**config.mk**
```make
export PLATFORM = ihp-sg13g2
export DESIGN_NAME = mole_round_ctrl
export DESIGN_NICKNAME = d
export VERILOG_FILES = /design/src/rtl/mole_round_ctrl_pkg.sv /design/src/rtl/mole_round_ctrl_tick_timer.sv /design/src/rtl/mole_round_ctrl.sv
export SDC_FILE = /design/constraint.sdc
export NUM_CORES = 1
export LEC_CHECK = 0
export ABC_AREA = 1
export BUFFER_PORTS_ARGS = -buffer_cell sg13g2_buf_2
export CELL_PAD_IN_SITES_DETAIL_PLACEMENT = 1
export CELL_PAD_IN_SITES_GLOBAL_PLACEMENT = 1
export CORE_MARGIN = 20
export CORE_UTILIZATION = 43
export DETAILED_ROUTE_END_ITERATION = 10
export GPL_TIMING_DRIVEN = 1
export MAX_ROUTING_LAYER = Metal4
export PLACE_DENSITY_LB_ADDON = 0.1
export SLEW_MARGIN = 20
export SYNTH_ARGS = -nofsm -noshare
export SYNTH_HDL_FRONTEND = slang
export SYNTH_SLANG_ARGS = --single-unit
```
**constraint.sdc**
```tcl
create_clock -name clk -period 1.3 [get_ports clk]
set_input_delay 0.13 -clock clk [delete_from_list [all_inputs] [get_ports clk]]
set_output_delay 0.13 -clock clk [all_outputs]
set_load 0.005 [all_outputs]
```
**src/rtl/mole_round_ctrl_pkg.sv**
```systemverilog
// Shared definitions for the whack-a-mole round sequencer and its display logic.
package mole_round_ctrl_pkg;

  localparam int unsigned DEF_N = 3;

  typedef enum logic [2:0] {
    ST_IDLE     = 3'd0,
    ST_REQ      = 3'd1,
    ST_WAIT_SEL = 3'd2,
    ST_SHOW     = 3'd3,
    ST_GAP      = 3'd4,
    ST_END      = 3'd5
  } state_t;

  function automatic int unsigned max3(input int unsigned a, input int unsigned b,
                                       input int unsigned c);
    int unsigned m;
    m = (a > b) ? a : b;
    return (m > c) ? m : c;
  endfunction

endpackage

```
**src/rtl/mole_round_ctrl_tick_timer.sv**
```systemverilog
// Loadable down-counter that stops at zero; zero flag is combinational from the count.
module tick_timer #(
  parameter int unsigned W = 4
) (
  input  logic         clk,
  input  logic         rst,
  input  logic         load,
  input  logic [W-1:0] value,
  output logic         zero
);

  logic [W-1:0] count;

  always_ff @(posedge clk) begin
    if (rst) begin
      count <= '0;
    end else if (load) begin
      count <= value;
    end else if (count != '0) begin
      count <= count - 1'b1;
    end
  end

  assign zero = (count == '0);

endmodule

```
**src/rtl/mole_round_ctrl.sv**
```systemverilog
// Whack-a-mole round sequencer: draws 2^N moles from unique_selector, shows each, scores hits.
module mole_round_ctrl
  import mole_round_ctrl_pkg::*;
#(
  parameter int unsigned N           = DEF_N,
  parameter int unsigned SHOW_TICKS  = 16,
  parameter int unsigned GAP_TICKS   = 4,
  parameter int unsigned SEL_TIMEOUT = 32,
  parameter int unsigned SCORE_W     = 8
) (
  input  logic               clk,
  input  logic               rst,
  input  logic               start,
  input  logic               abort,
  input  logic [2**N-1:0]    hit_btn,
  output logic               sel_req,
  input  logic [N-1:0]       sel_num,
  input  logic               sel_done,
  input  logic               sel_all,
  output logic               sel_rst,
  output logic [2**N-1:0]    mole_onehot,
  output logic [SCORE_W-1:0] score,
  output logic [SCORE_W-1:0] miss,
  output logic               busy,
  output logic               round_done,
  output logic               sel_err
);

  localparam int unsigned M    = 2**N;
  localparam int unsigned TMAX = max3(SHOW_TICKS, GAP_TICKS, SEL_TIMEOUT);
  localparam int unsigned TW   = (TMAX > 1) ? $clog2(TMAX) : 1;
  localparam logic [M-1:0] ONE = M'(1);

  state_t        state_q, state_d;
  logic [N-1:0]  mole_idx;
  logic [N:0]    mole_cnt;
  logic          sel_all_q;
  logic          abort_rst_q;

  logic          tmr_load;
  logic [TW-1:0] tmr_val;
  logic          tmr_zero;

  logic clr, latch, hit, miss_inc, set_err, abort_rst;

  tick_timer #(.W(TW)) u_timer (
    .clk   (clk),
    .rst   (rst),
    .load  (tmr_load),
    .value (tmr_val),
    .zero  (tmr_zero)
  );

  // Loading N-1 makes each phase last exactly N cycles, counting the zero cycle.
  always_comb begin
    state_d   = state_q;
    tmr_load  = 1'b0;
    tmr_val   = '0;
    clr       = 1'b0;
    latch     = 1'b0;
    hit       = 1'b0;
    miss_inc  = 1'b0;
    set_err   = 1'b0;
    abort_rst = 1'b0;
    if (state_q != ST_IDLE && abort) begin
      state_d   = ST_IDLE;
      abort_rst = 1'b1;
    end else begin
      case (state_q)
        ST_IDLE: begin
          if (start) begin
            clr     = 1'b1;
            state_d = ST_REQ;
          end
        end
        ST_REQ: begin
          tmr_load = 1'b1;
          tmr_val  = TW'(SEL_TIMEOUT - 1);
          state_d  = ST_WAIT_SEL;
        end
        ST_WAIT_SEL: begin
          if (sel_done) begin
            latch    = 1'b1;
            tmr_load = 1'b1;
            tmr_val  = TW'(SHOW_TICKS - 1);
            state_d  = ST_SHOW;
          end else if (tmr_zero) begin
            set_err   = 1'b1;
            abort_rst = 1'b1;
            state_d   = ST_IDLE;
          end
        end
        ST_SHOW: begin
          if (hit_btn[mole_idx] || tmr_zero) begin
            hit      = hit_btn[mole_idx];
            miss_inc = ~hit_btn[mole_idx];
            tmr_load = 1'b1;
            tmr_val  = TW'(GAP_TICKS - 1);
            state_d  = ST_GAP;
          end
        end
        ST_GAP: begin
          if (tmr_zero) begin
            state_d = (mole_cnt == (N+1)'(M) || sel_all_q) ? ST_END : ST_REQ;
          end
        end
        ST_END:  state_d = ST_IDLE;
        default: state_d = ST_IDLE;
      endcase
    end
  end

  always_ff @(posedge clk) begin
    if (rst) begin
      state_q     <= ST_IDLE;
      mole_idx    <= '0;
      mole_cnt    <= '0;
      sel_all_q   <= 1'b0;
      abort_rst_q <= 1'b0;
      mole_onehot <= '0;
      score       <= '0;
      miss        <= '0;
      sel_err     <= 1'b0;
    end else begin
      state_q     <= state_d;
      abort_rst_q <= abort_rst;
      if (clr) begin
        score     <= '0;
        miss      <= '0;
        sel_err   <= 1'b0;
        mole_cnt  <= '0;
        sel_all_q <= 1'b0;
      end
      if (set_err) sel_err <= 1'b1;
      if (latch) begin
        mole_idx  <= sel_num;
        sel_all_q <= sel_all;
        if (mole_cnt != '1) mole_cnt <= mole_cnt + 1'b1;
      end
      if (hit && score != '1) score <= score + 1'b1;
      if (miss_inc && miss != '1) miss <= miss + 1'b1;
      mole_onehot <= (state_d == ST_SHOW) ? (latch ? (ONE << sel_num) : mole_onehot) : '0;
    end
  end

  assign busy       = (state_q != ST_IDLE);
  assign sel_req    = (state_q == ST_REQ);
  assign round_done = (state_q == ST_END);
  assign sel_rst    = round_done | abort_rst_q;

endmodule
```
Yosys cells after proc, flatten, opt, wreduce, memory -nomap -nowiden
Index checks and enable logic that the tools add are counted.
{ "totals": {"n_memories": 0, "romBits": 0, "ram_bits": 0, "reg_bits": 42, "latch_bits": 0, "out_inout_bits": 29} }
{ "classes": {"magnitude_cmp": 1, "n_reduce_logical": 15, "bitwise": 3, "n_eq_ne": 10, "div_mod_pow": 0, "n_mux": 45, "n_addsub": 4, "mul": 0, "shifts": 1} }
{ "op_table": {"columns": ["op", "n"], "rows": [
  ["8-bit 2-to-1 mux", 3],
  ["1-bit 2-to-1 mux", 23],
  ["3-bit 2-to-1 mux", 7],
  ["8-bit by 1-bit adder with 8-bit output (second input constant)", 2],
  ["4-bit 2-to-1 mux", 4],
  ["8-bit != test (second input constant)", 2],
  ["5-bit 2-to-1 mux", 3],
  ["3-bit case mux with 5 select lines", 1],
  ["5-bit case mux with 3 select lines", 1],
  ["2-bit nonzero test", 5],
  ["3-bit by 2-bit equality test with 1-bit output (second input constant)", 3],
  ["1-bit by 3-bit << shifter with 8-bit output (first input constant)", 1],
  ["3-bit equality test (second input constant)", 2],
  ["5-bit zero test", 1],
  ["5-bit nonzero test", 1],
  ["5-bit by 1-bit subtractor with 5-bit output (second input constant)", 1],
  ["4-bit by 1-bit adder with 4-bit output (second input constant)", 1],
  ["4-bit equality test (second input constant)", 1],
  ["3-bit by 4-bit < comparator with 1-bit output (second input constant)", 1],
  ["4-bit != test (second input constant)", 1],
  ["1-bit binary-select mux with 3-bit select", 1],
  ["3-bit by 1-bit equality test with 1-bit output (second input constant)", 1],
  ["1-bit logical AND", 3],
  ["3-bit zero test", 1],
  ["7 further kinds", 9]
]} }

Depth between registers and ports, before layout
Gate-level depths: netlist of the first run.
{ "logic_depth": {"ltp_word": 9, "mapped_depth": 12} }

Cells and area by module
Synthesis of the first run repeated with hierarchy kept, for this count alone.
{ "unflattened": {"cells_unflattened": 302, "hier_area_um2": 4303.5} }
{ "by_module_without_submodules": {"columns": ["module", "area_per_inst_um2", "cells_each", "n_inst"], "rows": [
  ["mole_round_ctrl", 3779.1, 263, 1],
  ["tick_timer", 524.4, 39, 1]
]} }

Least setup slack after synthesis of the first run
OpenSTA, ideal clock, no wires.
{ "synth_timing": {"kind": "reg2reg", "from": "register miss[0]", "to": "register miss[1]", "setup_slack_ns": 0.250, "n_path_buf": 1, "path_stages_with_launch": 8, "setup_time_ns": 0.126, "period_less_slack_ns": 1.050, "arrival_ns": 0.924, "path_cell_list": "dfrbpq_1 nand3_1 nor3_2 nand4_1 nand4_1 buf_4 nand3_1 a21oi_1"} }
{ "synth_via": {"elab_chain_cells": 3} }
{ "synth_lines": {"columns": ["item", "line_no", "text"], "rows": [
  ["from (decl)", "mole_round_ctrl.sv:23", "output logic [SCORE_W-1:0] miss,"],
  ["from (signal assigned)", "mole_round_ctrl.sv:141", "if (miss_inc && miss != '1) miss <= miss + 1'b1;"],
  ["branches (longest 3 deep; another with 8-bit by 1-bit adder with 8-bit output)", null, null]
]} }
Parallel ways; which one is timed is not known.
A chain may end at the register's enable or synchronous reset.

Worst setup path after layout of the first run
{ "layout_timing": {"from": "register score[1]", "to": "register score[1]"} }
{ "layout_via": {"elab_chain_cells": 3} }
{ "layout_lines": {"columns": ["item", "line_no", "text"], "rows": [
  ["from (decl)", "mole_round_ctrl.sv:22", "output logic [SCORE_W-1:0] score,"],
  ["from (signal assigned)", "mole_round_ctrl.sv:140", "if (hit && score != '1) score <= score + 1'b1;"],
  ["branches (longest 3 deep; another with 8-bit by 1-bit adder with 8-bit output)", null, null]
]} }
Parallel ways; which one is timed is not known.

==> impl_metrics.tcl, run 1 <==
set metrics [dict create \
    status "complete, no violations" \
    p_comb_share_pct 16.9 \
    vias 2172 \
    cp_slowest_cell "dfrbpq_2" \
    rsz0062_at_grt "true" \
    crit_chain "nand2_2 -> inv_2 -> nand2_2 -> nor2b_2 -> nand3_1 -> nor2b_2 -> nand2_2 -> nand2_2 -> buf_2 -> nand3_1 -> a21oi_1" \
    die_w_um 139 \
    fin_area_um2 5300 \
    drv_fanout 0 \
    synth_top_cell_by_area "dfrbpq_1" \
    hp-class "in2reg" \
    dr.pass1.iters 4 \
    hold_buffers 0 \
    cap_violations 0 \
    synth_cell_type_count 30 \
    grt_pass1_vias 2328 \
    cp-end-kind "flip-flop" \
    antenna_cells 0 \
    grtUsageTotal_pct 9.11 \
    detail-route-antenna-nets 0 \
    vias_per_cell 5.22 \
    grt_pass1_wl_um 14200 \
    grt_max_degree 9 \
    yosys-top-cells-area "dfrbpq_1, a21oi_1, nand3_1" \
    die_h_um 139 \
    slew_headroom_pct 92.4 \
    dieArea_um2 19500 \
    hold_violations 0 \
    clockBufferDepth 2 \
    worst_path_most_repeated_cell "nand2_2" \
    hpwl_um 7090 \
    slew_viol_final 0 \
    wirelength_um 9220 \
    core_um2 9340 \
    critical_path_class "reg2reg" \
    synthFlopType "dfrbpq_1" \
    initial_utilization_pct 45.5 \
    antenna_found_initial 0 \
    port_buffers 45 \
    p_int_w 0.00232 \
    cts_tree "built" \
    htreeDepth 3 \
    cts.sinks 42 \
    clock_skew_ns 0.00618 \
    tap_cells 0 \
    critPathRequiredTime_ns 1.40 \
    area.growth.synth_to_final_pct 24.5 \
    arrival_ns 1.31 \
    p_leak_nw 229 \
    syn-cell-area_um2 4250 \
    irDropWorstVdd_v 0.00668 \
    synth_cells 295 \
    placed_area_um2 5030 \
    avgRoutedWirePerCell_um 22.2 \
    root_buffer "buf_4" \
    crit_fanout 4 \
    clk_pin_slew_ns 0.05 \
    nNetsFinal 429 \
    cpPeakStageDelay_ns 0.21 \
    ios 46 \
    power_switching_w 0.000656 \
    pwr-share-clk_pct 19.9 \
    cts_made_buffers 9 \
    p_sw_share_pct 22.1 \
    insertion_delay_ns 0.23 \
    layout_min_cycle_time_ns 1.21 \
    ys_ff_latch 42 \
    worstMarginPinSlew_ns 0.191 \
    post_synth.cell_area_avg_um2 14.4 \
    routabilityCongestion 0.587 \
    synth_warnings 1 \
    drtIter0Drc 85 \
    drc 0 \
    finalCritPeriodShare_pct 93.1 \
    p_seq_share_pct 63.2 \
    seq_area_frac_synth_pct 48.4 \
    setup_tns_ns 0 \
    finalSetupViolCount 0 \
    pwr_density_cell_nw_per_um2 561 \
    start_kind "flip-flop" \
    max_freq_mhz 826 \
    rows 25 \
    grt_overflow 0 \
    drive_gt1_share_pct 21.4 \
    synth_top_area_share_pct 48.4 \
]
final timing paths:
path / startpoint / end / slack (ns) / cells after the start
worst max register to register: score[1]$_SDFFE_PP0P_ / score[1]$_SDFFE_PP0P_ / 0.09 / 11
worst min-delay path: sel_all / sel_all_q$_SDFFE_PP0P_ / 0.1 / 3
worst max-delay path: score[1]$_SDFFE_PP0P_ / score[1]$_SDFFE_PP0P_ / 0.09 / 11
worst min register to register: mole_idx[1]$_SDFFE_PP0P_ / mole_idx[1]$_SDFFE_PP0P_ / 0.31 / 2
final cells by class:
| class | instances | area, um2 |
|---|---|---|
| inverter | 40 | 243 |
| tie | 42 | 305 |
| multi-input combinational | 203 | 1890 |
| clock inverter | 6 | 32.7 |
| timing repair buffer | 74 | 639 |
| fill | 690 | 4050 |
| clock buffer | 9 | 131 |
| sequential | 42 | 2060 |
state kept, by name (all words and copies together) (netlist names):
register / count
mole_idx: 3
mole_onehot: 8
u_timer.count: 5
mole_cnt: 4
sel_all_q: 1
state_q: 3
score: 8
sel_err: 1
abort_rst_q: 1
miss: 8
metal layers:
metal / up-vias / global-route usage (%) / routed length (um)
Metal1: 1201 / - / -
Metal2: 946 / 17.5 / 5260
Metal3: 25 / 9.69 / 3830
Metal4: 0 / 0 / 123
Metal5: - / - / 0
critical path, delay by kind of cell, from the launching register on:
family | cells | cell delay (ns)
buffers and inverters | 2 | 0.15
AOI/OAI and AO/OA | 1 | 0.10
and+or+nand+nor | 8 | 0.60
DFF | 1 | 0.21
metrics by stage:
| stage | instances | utilization, % | hold slack, ns | total power (W) | worst slack, ns |
|---|---|---|---|---|---|
| after floorplan | 336 | - | 0.253 | 0.00224 | 0.250 |
| after global placement | 393 | 53.9 | 0.301 | 0.00236 | 0.0606 |
| after detailed placement | 393 | 53.9 | 0.300 | 0.00237 | 0.0299 |
| after CTS | 408 | 55.6 | 0.0886 | 0.00296 | 0.00566 |
| after global routing | 416 | 56.7 | 0.0958 | 0.00309 | -0.00389 |
| final | 416 | 56.7 | 0.0974 | 0.00297 | 0.0897 |
kinds of logic (layout without fill, tap and decap cells):
kind of cell | count (synthesis) | after routing | synth area share (%)
and+or+nand+nor | 136 | 136 | 28.5
AOI/OAI and AO/OA | 60 | 60 | 13.1
buffers and inverters | 49 | 129 | 7.46
DFF | 42 | 42 | 48.4
xor gates and xnor gates | 7 | 7 | 2.39
other | 1 | 42 | 0.171
power by group through the flow:
stage          Clock, W  Sequential, W  Combinational (W)
5_1_grt        0.000654        0.00188           0.000558
3_3_place_gp          0        0.00190           0.000461
4_1_cts        0.000607        0.00188           0.000476
3_5_place_dp          0        0.00190           0.000471
6_report       0.000592        0.00188           0.000502
2_1_floorplan         0        0.00190           0.000347
synthesized netlist by cell type (2+ instances only):
master / count
dfrbpq_1: 42
inv_1: 33
nand2_1: 32
a21oi_1: 31
nand3_1: 26
nor2_1: 22
o21ai_1: 21
nor3_1: 13
nand2_2: 9
a22oi_1: 8
nand2b_1: 8
inv_2: 5
nor2b_1: 5
xnor2_1: 5
buf_1: 4
buf_2: 4
and2_1: 3
nand3b_1: 3
nor2_2: 3
nor2b_2: 3
and3_1: 2
inv_4: 2
nand4_1: 2
nor3_2: 2
xor2_1: 2
timing repair:
item,CTS,global route
setup buffers,0,8
resized for setup,0,12
setup endpoints to repair,0,27
layout by cell type (no fill, tap or decap), types with 3 or more instances in the layout:
cell,count
and2_1,3
nand2b_1,8
a22oi_1,8
buf_4,11
nand2_2,9
inv_2,5
buf_2,48
nand3_1,26
nor2_2,3
o21ai_1,21
a21oi_1,31
nor3_2,4
dfrbpq_1,40
nor2b_1,5
nor2_1,22
nand2_1,32
nand3b_1,3
tiehi,42
buf_1,24
inv_1,38
nor3_1,11
xnor2_1,5
inv_4,3
nor2b_2,3
Power figures use the tool's default switching activity.
==> inputs of run 2 (changes only) <==
Settings changed: CTS_BUF_LIST set to sg13g2_buf_4 sg13g2_buf_8 sg13g2_buf_16, SYNTH_HIERARCHICAL set to 1.
==> impl_metrics.tcl, run 2 <==
set metrics [dict create \
    synth_cell_type_count 29 \
    insertion_delay_ns 0.23 \
    p_comb_share_pct 20.9 \
    seq_area_frac_synth_pct 47.8 \
    root_buffer "buf_4" \
    drv_fanout 0 \
    avgRoutedWirePerCell_um 21.6 \
    cap_violations 0 \
    wl_metal3_um 3880 \
    cpPeakStageDelay_ns 0.24 \
    drive_gt1_share_pct 25.2 \
    critPathRequiredTime_ns 1.40 \
    syn-cell-area_um2 4300 \
    initial_utilization_pct 45.6 \
    port_buffers 45 \
    wl_metal2_um 5500 \
    top_regs "miss x8, mole_onehot x8, score x8" \
    synthFlopType "dfrbpq_1" \
    clockBufferDepth 2 \
    cp_top_family "simple AND/OR/NAND/NOR gates" \
    synth_common_cells "dfrbpq_1, nand2_1, inv_1" \
    clock_skew_ns 0.00368 \
    post_synth.cell_area_avg_um2 14.3 \
    place_inst 410 \
    synth_top_area_share_pct 47.8 \
    finalSetupViolCount 0 \
    synth_warnings 4 \
    pwr-share-clk_pct 18.6 \
    cp-end-kind "flip-flop" \
    final_common_cell "buf_2" \
    setup_tns_ns 0 \
    antenna_found_initial 0 \
    antenna_cells 0 \
    final_core_util_pct 58.9 \
    place_ws_ns -0.0151 \
    cts_made_buffers 9 \
    grt_pass1_vias 2417 \
    pwr_density_cell_nw_per_um2 561 \
    crit_fanout 7 \
    hpwl_um 7500 \
    layout_min_cycle_time_ns 1.27 \
    synth_cells 302 \
    grt_overflow 0 \
    hp-class "in2reg" \
    critical_path_class "reg2reg" \
    cp_slowest_cell "dfrbpq_2" \
    ys_ff_latch 42 \
    worstMarginPinSlew_ns 0.169 \
    start_kind "flip-flop" \
    dr_wl_metal4_um 116 \
    grt_pass1_wl_um 14700 \
    max_freq_mhz 787 \
    synth_top_cell_by_area "dfrbpq_1" \
    p_leak_nw 221 \
    drtIter0Drc 107 \
    ios 46 \
    slew_headroom_pct 93.2 \
    hold_violations 0 \
    synth_most_common_cell "dfrbpq_1" \
    cts.sinks 42 \
    p_int_w 0.00238 \
    whs_ns 0.0997 \
    area.growth.synth_to_final_pct 29.0 \
    tap_cells 0 \
    fin_cells 440 \
    final_cell_mix "buf_2, inv_1, tiehi" \
    power_switching_w 0.000740 \
    core_um2 9430 \
    yosys-top-cells-area "dfrbpq_1, a21oi_1, nand2_1" \
    htreeDepth 3 \
    status "complete, no violations" \
    worst_slack_ns 0.0287 \
    detail-route-antenna-nets 0 \
    rsz0062_at_grt "true" \
    crit_chain "a21oi_1 -> nand2_1 -> nand3_1 -> nand2_2 -> buf_1 -> nand2_1 -> nor2_2 -> buf_2 -> nand3_1 -> a21oi_1" \
    path_buf_inv 2 \
    irDropWorstVdd_v 0.00605 \
    hold_buffers 0 \
    cts_tree "built" \
    p_sw_share_pct 23.7 \
    clk_pin_slew_ns 0.05 \
    dr.pass1.iters 4 \
    vias 2268 \
    finalCritPeriodShare_pct 97.8 \
    routabilityCongestion 0.609 \
    slew_viol_final 0 \
    grt_max_degree 9 \
    p_seq_share_pct 60.5 \
    arrival_ns 1.38 \
    die_w_um 140 \
    grtUsageTotal_pct 9.28 \
    die_h_um 140 \
    dieArea_um2 19600 \
    wirelength_um 9500 \
    drc 0 \
    vias_per_cell 5.15 \
    rows 25 \
    nNetsFinal 453 \
]
==> run 2: logic make-up after synthesis <==
family	count (synthesis)	share of synthesized area, %
XOR/XNOR	8	2.70
AO/OA/AOI/OAI	61	13.6
flip-flops	42	47.8
buffers and inverters	46	6.20
AND/OR/NAND/NOR	143	29.3
other	2	0.337
==> run 2: layer usage <==
layer	up-vias	GRT usage, %	share of wire, %
Metal4	0	0	1.2
Metal2	992	17.8	58
Metal5	-	-	0
Metal1	1256	-	-
Metal3	20	9.86	41
==> run 2: power groups by stage <==
stage	registers, W	clock network [W]	logic, W
2_1_floorplan	0.00190	0	0.000386
3_3_place_gp	0.00191	0	0.000567
3_5_place_dp	0.00191	0	0.000581
4_1_cts	0.00188	0.000607	0.000587
5_1_grt	0.00189	0.000647	0.000741
6_report	0.00189	0.000579	0.000652
==> run 2: timing repair <==
| action | 4_1_cts | 5_1_grt |
|---|---|---|
| resized for setup | 2 | 21 |
| hold endpoints to repair | 0 | 0 |
| pin swaps | 0 | 14 |
| setup buffers | 2 | 13 |
| endpoints found under the setup margin | 7 | 34 |
==> run 2: area by class of cell <==
class / instances / area [um2]
clock buffers: 9 / 131
clock inverters: 6 / 32.7
fillers: 683 / 3880
inverters: 41 / 236
multi-input cells: 212 / 2020
flip-flops and latches: 42 / 2060
tie cells: 42 / 305
repair buffers: 88 / 769
==> run 2: final timing paths <==
kind              slack [ns]                           to                        start  depth (start not counted)
hold / removal           0.1       sel_all_q$_SDFFE_PP0P_                      sel_all                          3
setup / recovery        0.03         miss[4]$_SDFFE_PP0P_     mole_idx[2]$_SDFFE_PP0P_                         10
setup reg to reg        0.03         miss[4]$_SDFFE_PP0P_     mole_idx[2]$_SDFFE_PP0P_                         10
hold reg to reg         0.32  mole_onehot[1]$_SDFFE_PP0P_  mole_onehot[1]$_SDFFE_PP0P_                          2
==> run 2: tightest hold or removal path, cell delays in order <==
cell	delay, ns
buf_2	0.06
a22oi_1	0.07
nor2_1	0.04
==> run 2: metrics by stage <==
stage                     total power, W  area (um2)
after floorplan                  0.00229        4600
after global placement           0.00247        5190
after detailed placement         0.00249        5190
after CTS                        0.00308        5380
after global routing             0.00328        5550
final                            0.00312        5550
==> inputs of run 3 (changes only) <==
Settings changed: ABC_AREA 1 to unset, CORE_UTILIZATION 43 to 44, GPL_ROUTABILITY_DRIVEN set to 1.
==> impl_metrics.tcl, run 3 <==
set metrics [dict create \
    r2r_end "u_timer/count[0]$_SDFFE_PP0P_" \
    final_common_cell "buf_2" \
    yosys-top-cells-area "dfrbpq_1, a21oi_1, o21ai_1" \
    cap_violations 0 \
    synth_top_cell_by_area "dfrbpq_1" \
    htreeDepth 3 \
    cpPeakStageDelay_ns 0.24 \
    die_w_um 140 \
    worstMarginPinSlew_ns 0.216 \
    irDropWorstVdd_v 0.00436 \
    top_regs "miss x8, mole_onehot x8, score x8" \
    max_freq_mhz 681 \
    vias 2352 \
    synth_top_area_share_pct 46.5 \
    layout_min_cycle_time_ns 1.47 \
    fin_cells 419 \
    port_buffers 45 \
    reg2reg_slack_ns -0.17 \
    regToRegStartpoint "mole_idx[2]$_SDFFE_PP0P_" \
    die_h_um 140 \
    ios 46 \
    cts.sinks 42 \
    routabilityCongestion 0.642 \
    grt_pass1_vias 2476 \
    drv_fanout 0 \
    root_buffer "buf_4" \
    clockBufferDepth 2 \
    hpwl_um 7470 \
    core_um2 9430 \
    grt_overflow 0 \
    dr.pass1.iters 4 \
    cts_tree "built" \
    synth_cell_type_count 36 \
    rsz0062_at_grt "true" \
    seq_area_frac_synth_pct 46.5 \
    synth_most_common_cell "dfrbpq_1" \
    finalSetupViolCount 15 \
    pwr_density_cell_nw_per_um2 561 \
    synth_common_cells "dfrbpq_1, a21oi_1, nand2_1" \
    crit_cells 9 \
    avgRoutedWirePerCell_um 23.3 \
    arrival_ns 1.58 \
    hold_buffers 0 \
    ys_ff_latch 42 \
    status "finished, violations left" \
    finalCritPeriodShare_pct 113 \
    antenna_found_initial 0 \
    post_synth.cell_area_avg_um2 15.4 \
    initial_utilization_pct 46.9 \
    nNetsFinal 432 \
    hold_violations 0 \
    syn-cell-area_um2 4420 \
    start_kind "flip-flop" \
    synth_cells 287 \
    rows 25 \
    drive_gt1_share_pct 21.0 \
    grtUsageTotal_pct 9.57 \
    grt_pass1_wl_um 15300 \
    hp-class "in2reg" \
    grt_max_degree 9 \
    insertion_delay_ns 0.24 \
    critical_path_class "reg2reg" \
    crit_chain "mux2_1 -> mux4_1 -> o21ai_1 -> nor2b_2 -> nor3_2 -> buf_2 -> buf_1 -> or3_2 -> a21oi_2" \
    tap_cells 0 \
    dieArea_um2 19700 \
    cp-endpoint "u_timer/count[0]$_SDFFE_PP0P_" \
    reg2reg_depth 9 \
    wirelength_um 9760 \
    antenna_cells 0 \
    drc 0 \
    placed_area_um2 5300 \
    vias_per_cell 5.61 \
    p_leak_nw 218 \
    slew_headroom_pct 91.4 \
    critPathRequiredTime_ns 1.41 \
    crit_start "mole_idx[2]$_SDFFE_PP0P_" \
    area.growth.synth_to_final_pct 26.6 \
    place_inst 395 \
    clk_pin_slew_ns 0.05 \
    synthFlopType "dfrbpq_1" \
    worst_slack_ns -0.169 \
    final_cell_mix "buf_2, tiehi, dfrbpq_1" \
    fin_area_um2 5600 \
    cp-end-kind "flip-flop" \
    cp_slowest_cell "mux4_1" \
    path_buf_inv 2 \
    cp_top_family "multiplexers" \
    detail-route-antenna-nets 0 \
    synth_warnings 4 \
    drtIter0Drc 151 \
    cts_made_buffers 9 \
    slew_viol_final 0 \
    clock_skew_ns 0.00788 \
    crit_fanout 7 \
    failed_checks "negative setup slack" \
]
-- run 3: worst register-to-register path: stages (launching register included) --
cell and delay, ns:
dfrbpq_2 0.22, mux2_1 0.17, mux4_1 0.24, o21ai_1 0.12, nor2b_2 0.14, nor3_2 0.08, buf_2 0.10, buf_1 0.06
or3_2 0.16, a21oi_2 0.07
-- run 3: kinds of logic after synthesis --
family	count (synthesis)	share of synthesized area, %
AOI/OAI and AO/OA	61	13.4
muxes	5	2.50
and+or+nand+nor	142	30.6
DFF	42	46.5
buffers and inverters	29	4.72
other	2	0.328
xor gates and xnor gates	6	1.97
-- run 3: worst min path at each step --
stage                                 from                            end  slack [ns]  cells after the start
2_1_floorplan                          rst  u_timer/count[4]$_SDFFE_PP0P_        0.18                      1
3_3_place_gp   mole_onehot[6]$_SDFFE_PP0P_    mole_onehot[6]$_SDFFE_PP0P_        0.28                      2
3_5_place_dp   mole_onehot[7]$_SDFFE_PP0P_    mole_onehot[7]$_SDFFE_PP0P_        0.29                      2
4_1_cts                            sel_all         sel_all_q$_SDFFE_PP0P_        0.07                      3
5_1_grt                            sel_all         sel_all_q$_SDFFE_PP0P_        0.06                      3
6_report                           sel_all         sel_all_q$_SDFFE_PP0P_        0.07                      3
-- run 3: layout make-up --
cell class                 instances  area [um2]
clock buffer                       9         131
clock inverter                     6        32.7
fill                             676        3840
inverter                          14        76.2
multi-input combinational        214        2180
sequential                        42        2070
tie                               42         305
timing repair buffer              92         807
-- run 3: where the power goes --
part | switching (W) | internal (W) | total, W
Combinational | 0.000347 | 0.000329 | 0.000676
Clock | 0.000320 | 0.000268 | 0.000588
Sequential | 0.0000415 | 0.00184 | 0.00188
Total | 0.000708 | 0.00243 | 0.00314
-- run 3: stage by stage --
| step | utilization, % | hold slack, ns | setup WS (ns) | total power (W) | TNS (ns) |
|---|---|---|---|---|---|
| floorplan | - | 0.183 | -0.0384 | 0.00229 | -0.0758 |
| global placement | 56.2 | 0.282 | -0.0371 | 0.00245 | -0.0889 |
| detailed placement | 56.2 | 0.289 | -0.0924 | 0.00247 | -0.387 |
| CTS | 58.7 | 0.0712 | -0.0836 | 0.00313 | -0.345 |
| global route | 59.3 | 0.0611 | -0.233 | 0.00328 | -2.89 |
| finish | 59.3 | 0.0740 | -0.169 | 0.00314 | -0.843 |
-- run 3: metal layers --
| layer | up-vias | track usage [%] | wire length (um) |
|---|---|---|---|
| Metal2 | 1058 | 18.0 | 5440 |
| Metal3 | 34 | 10.4 | 4110 |
| Metal5 | - | - | 0 |
| Metal1 | 1260 | - | - |
| Metal4 | 0 | 0 | 207 |
-- run 3: what timing repair did --
item / in CTS / in global routing
setup endpoints to repair: 20 / 31
setup buffers: 6 / 4
pin swaps: 5 / 6
gates resized for setup: 6 / 10
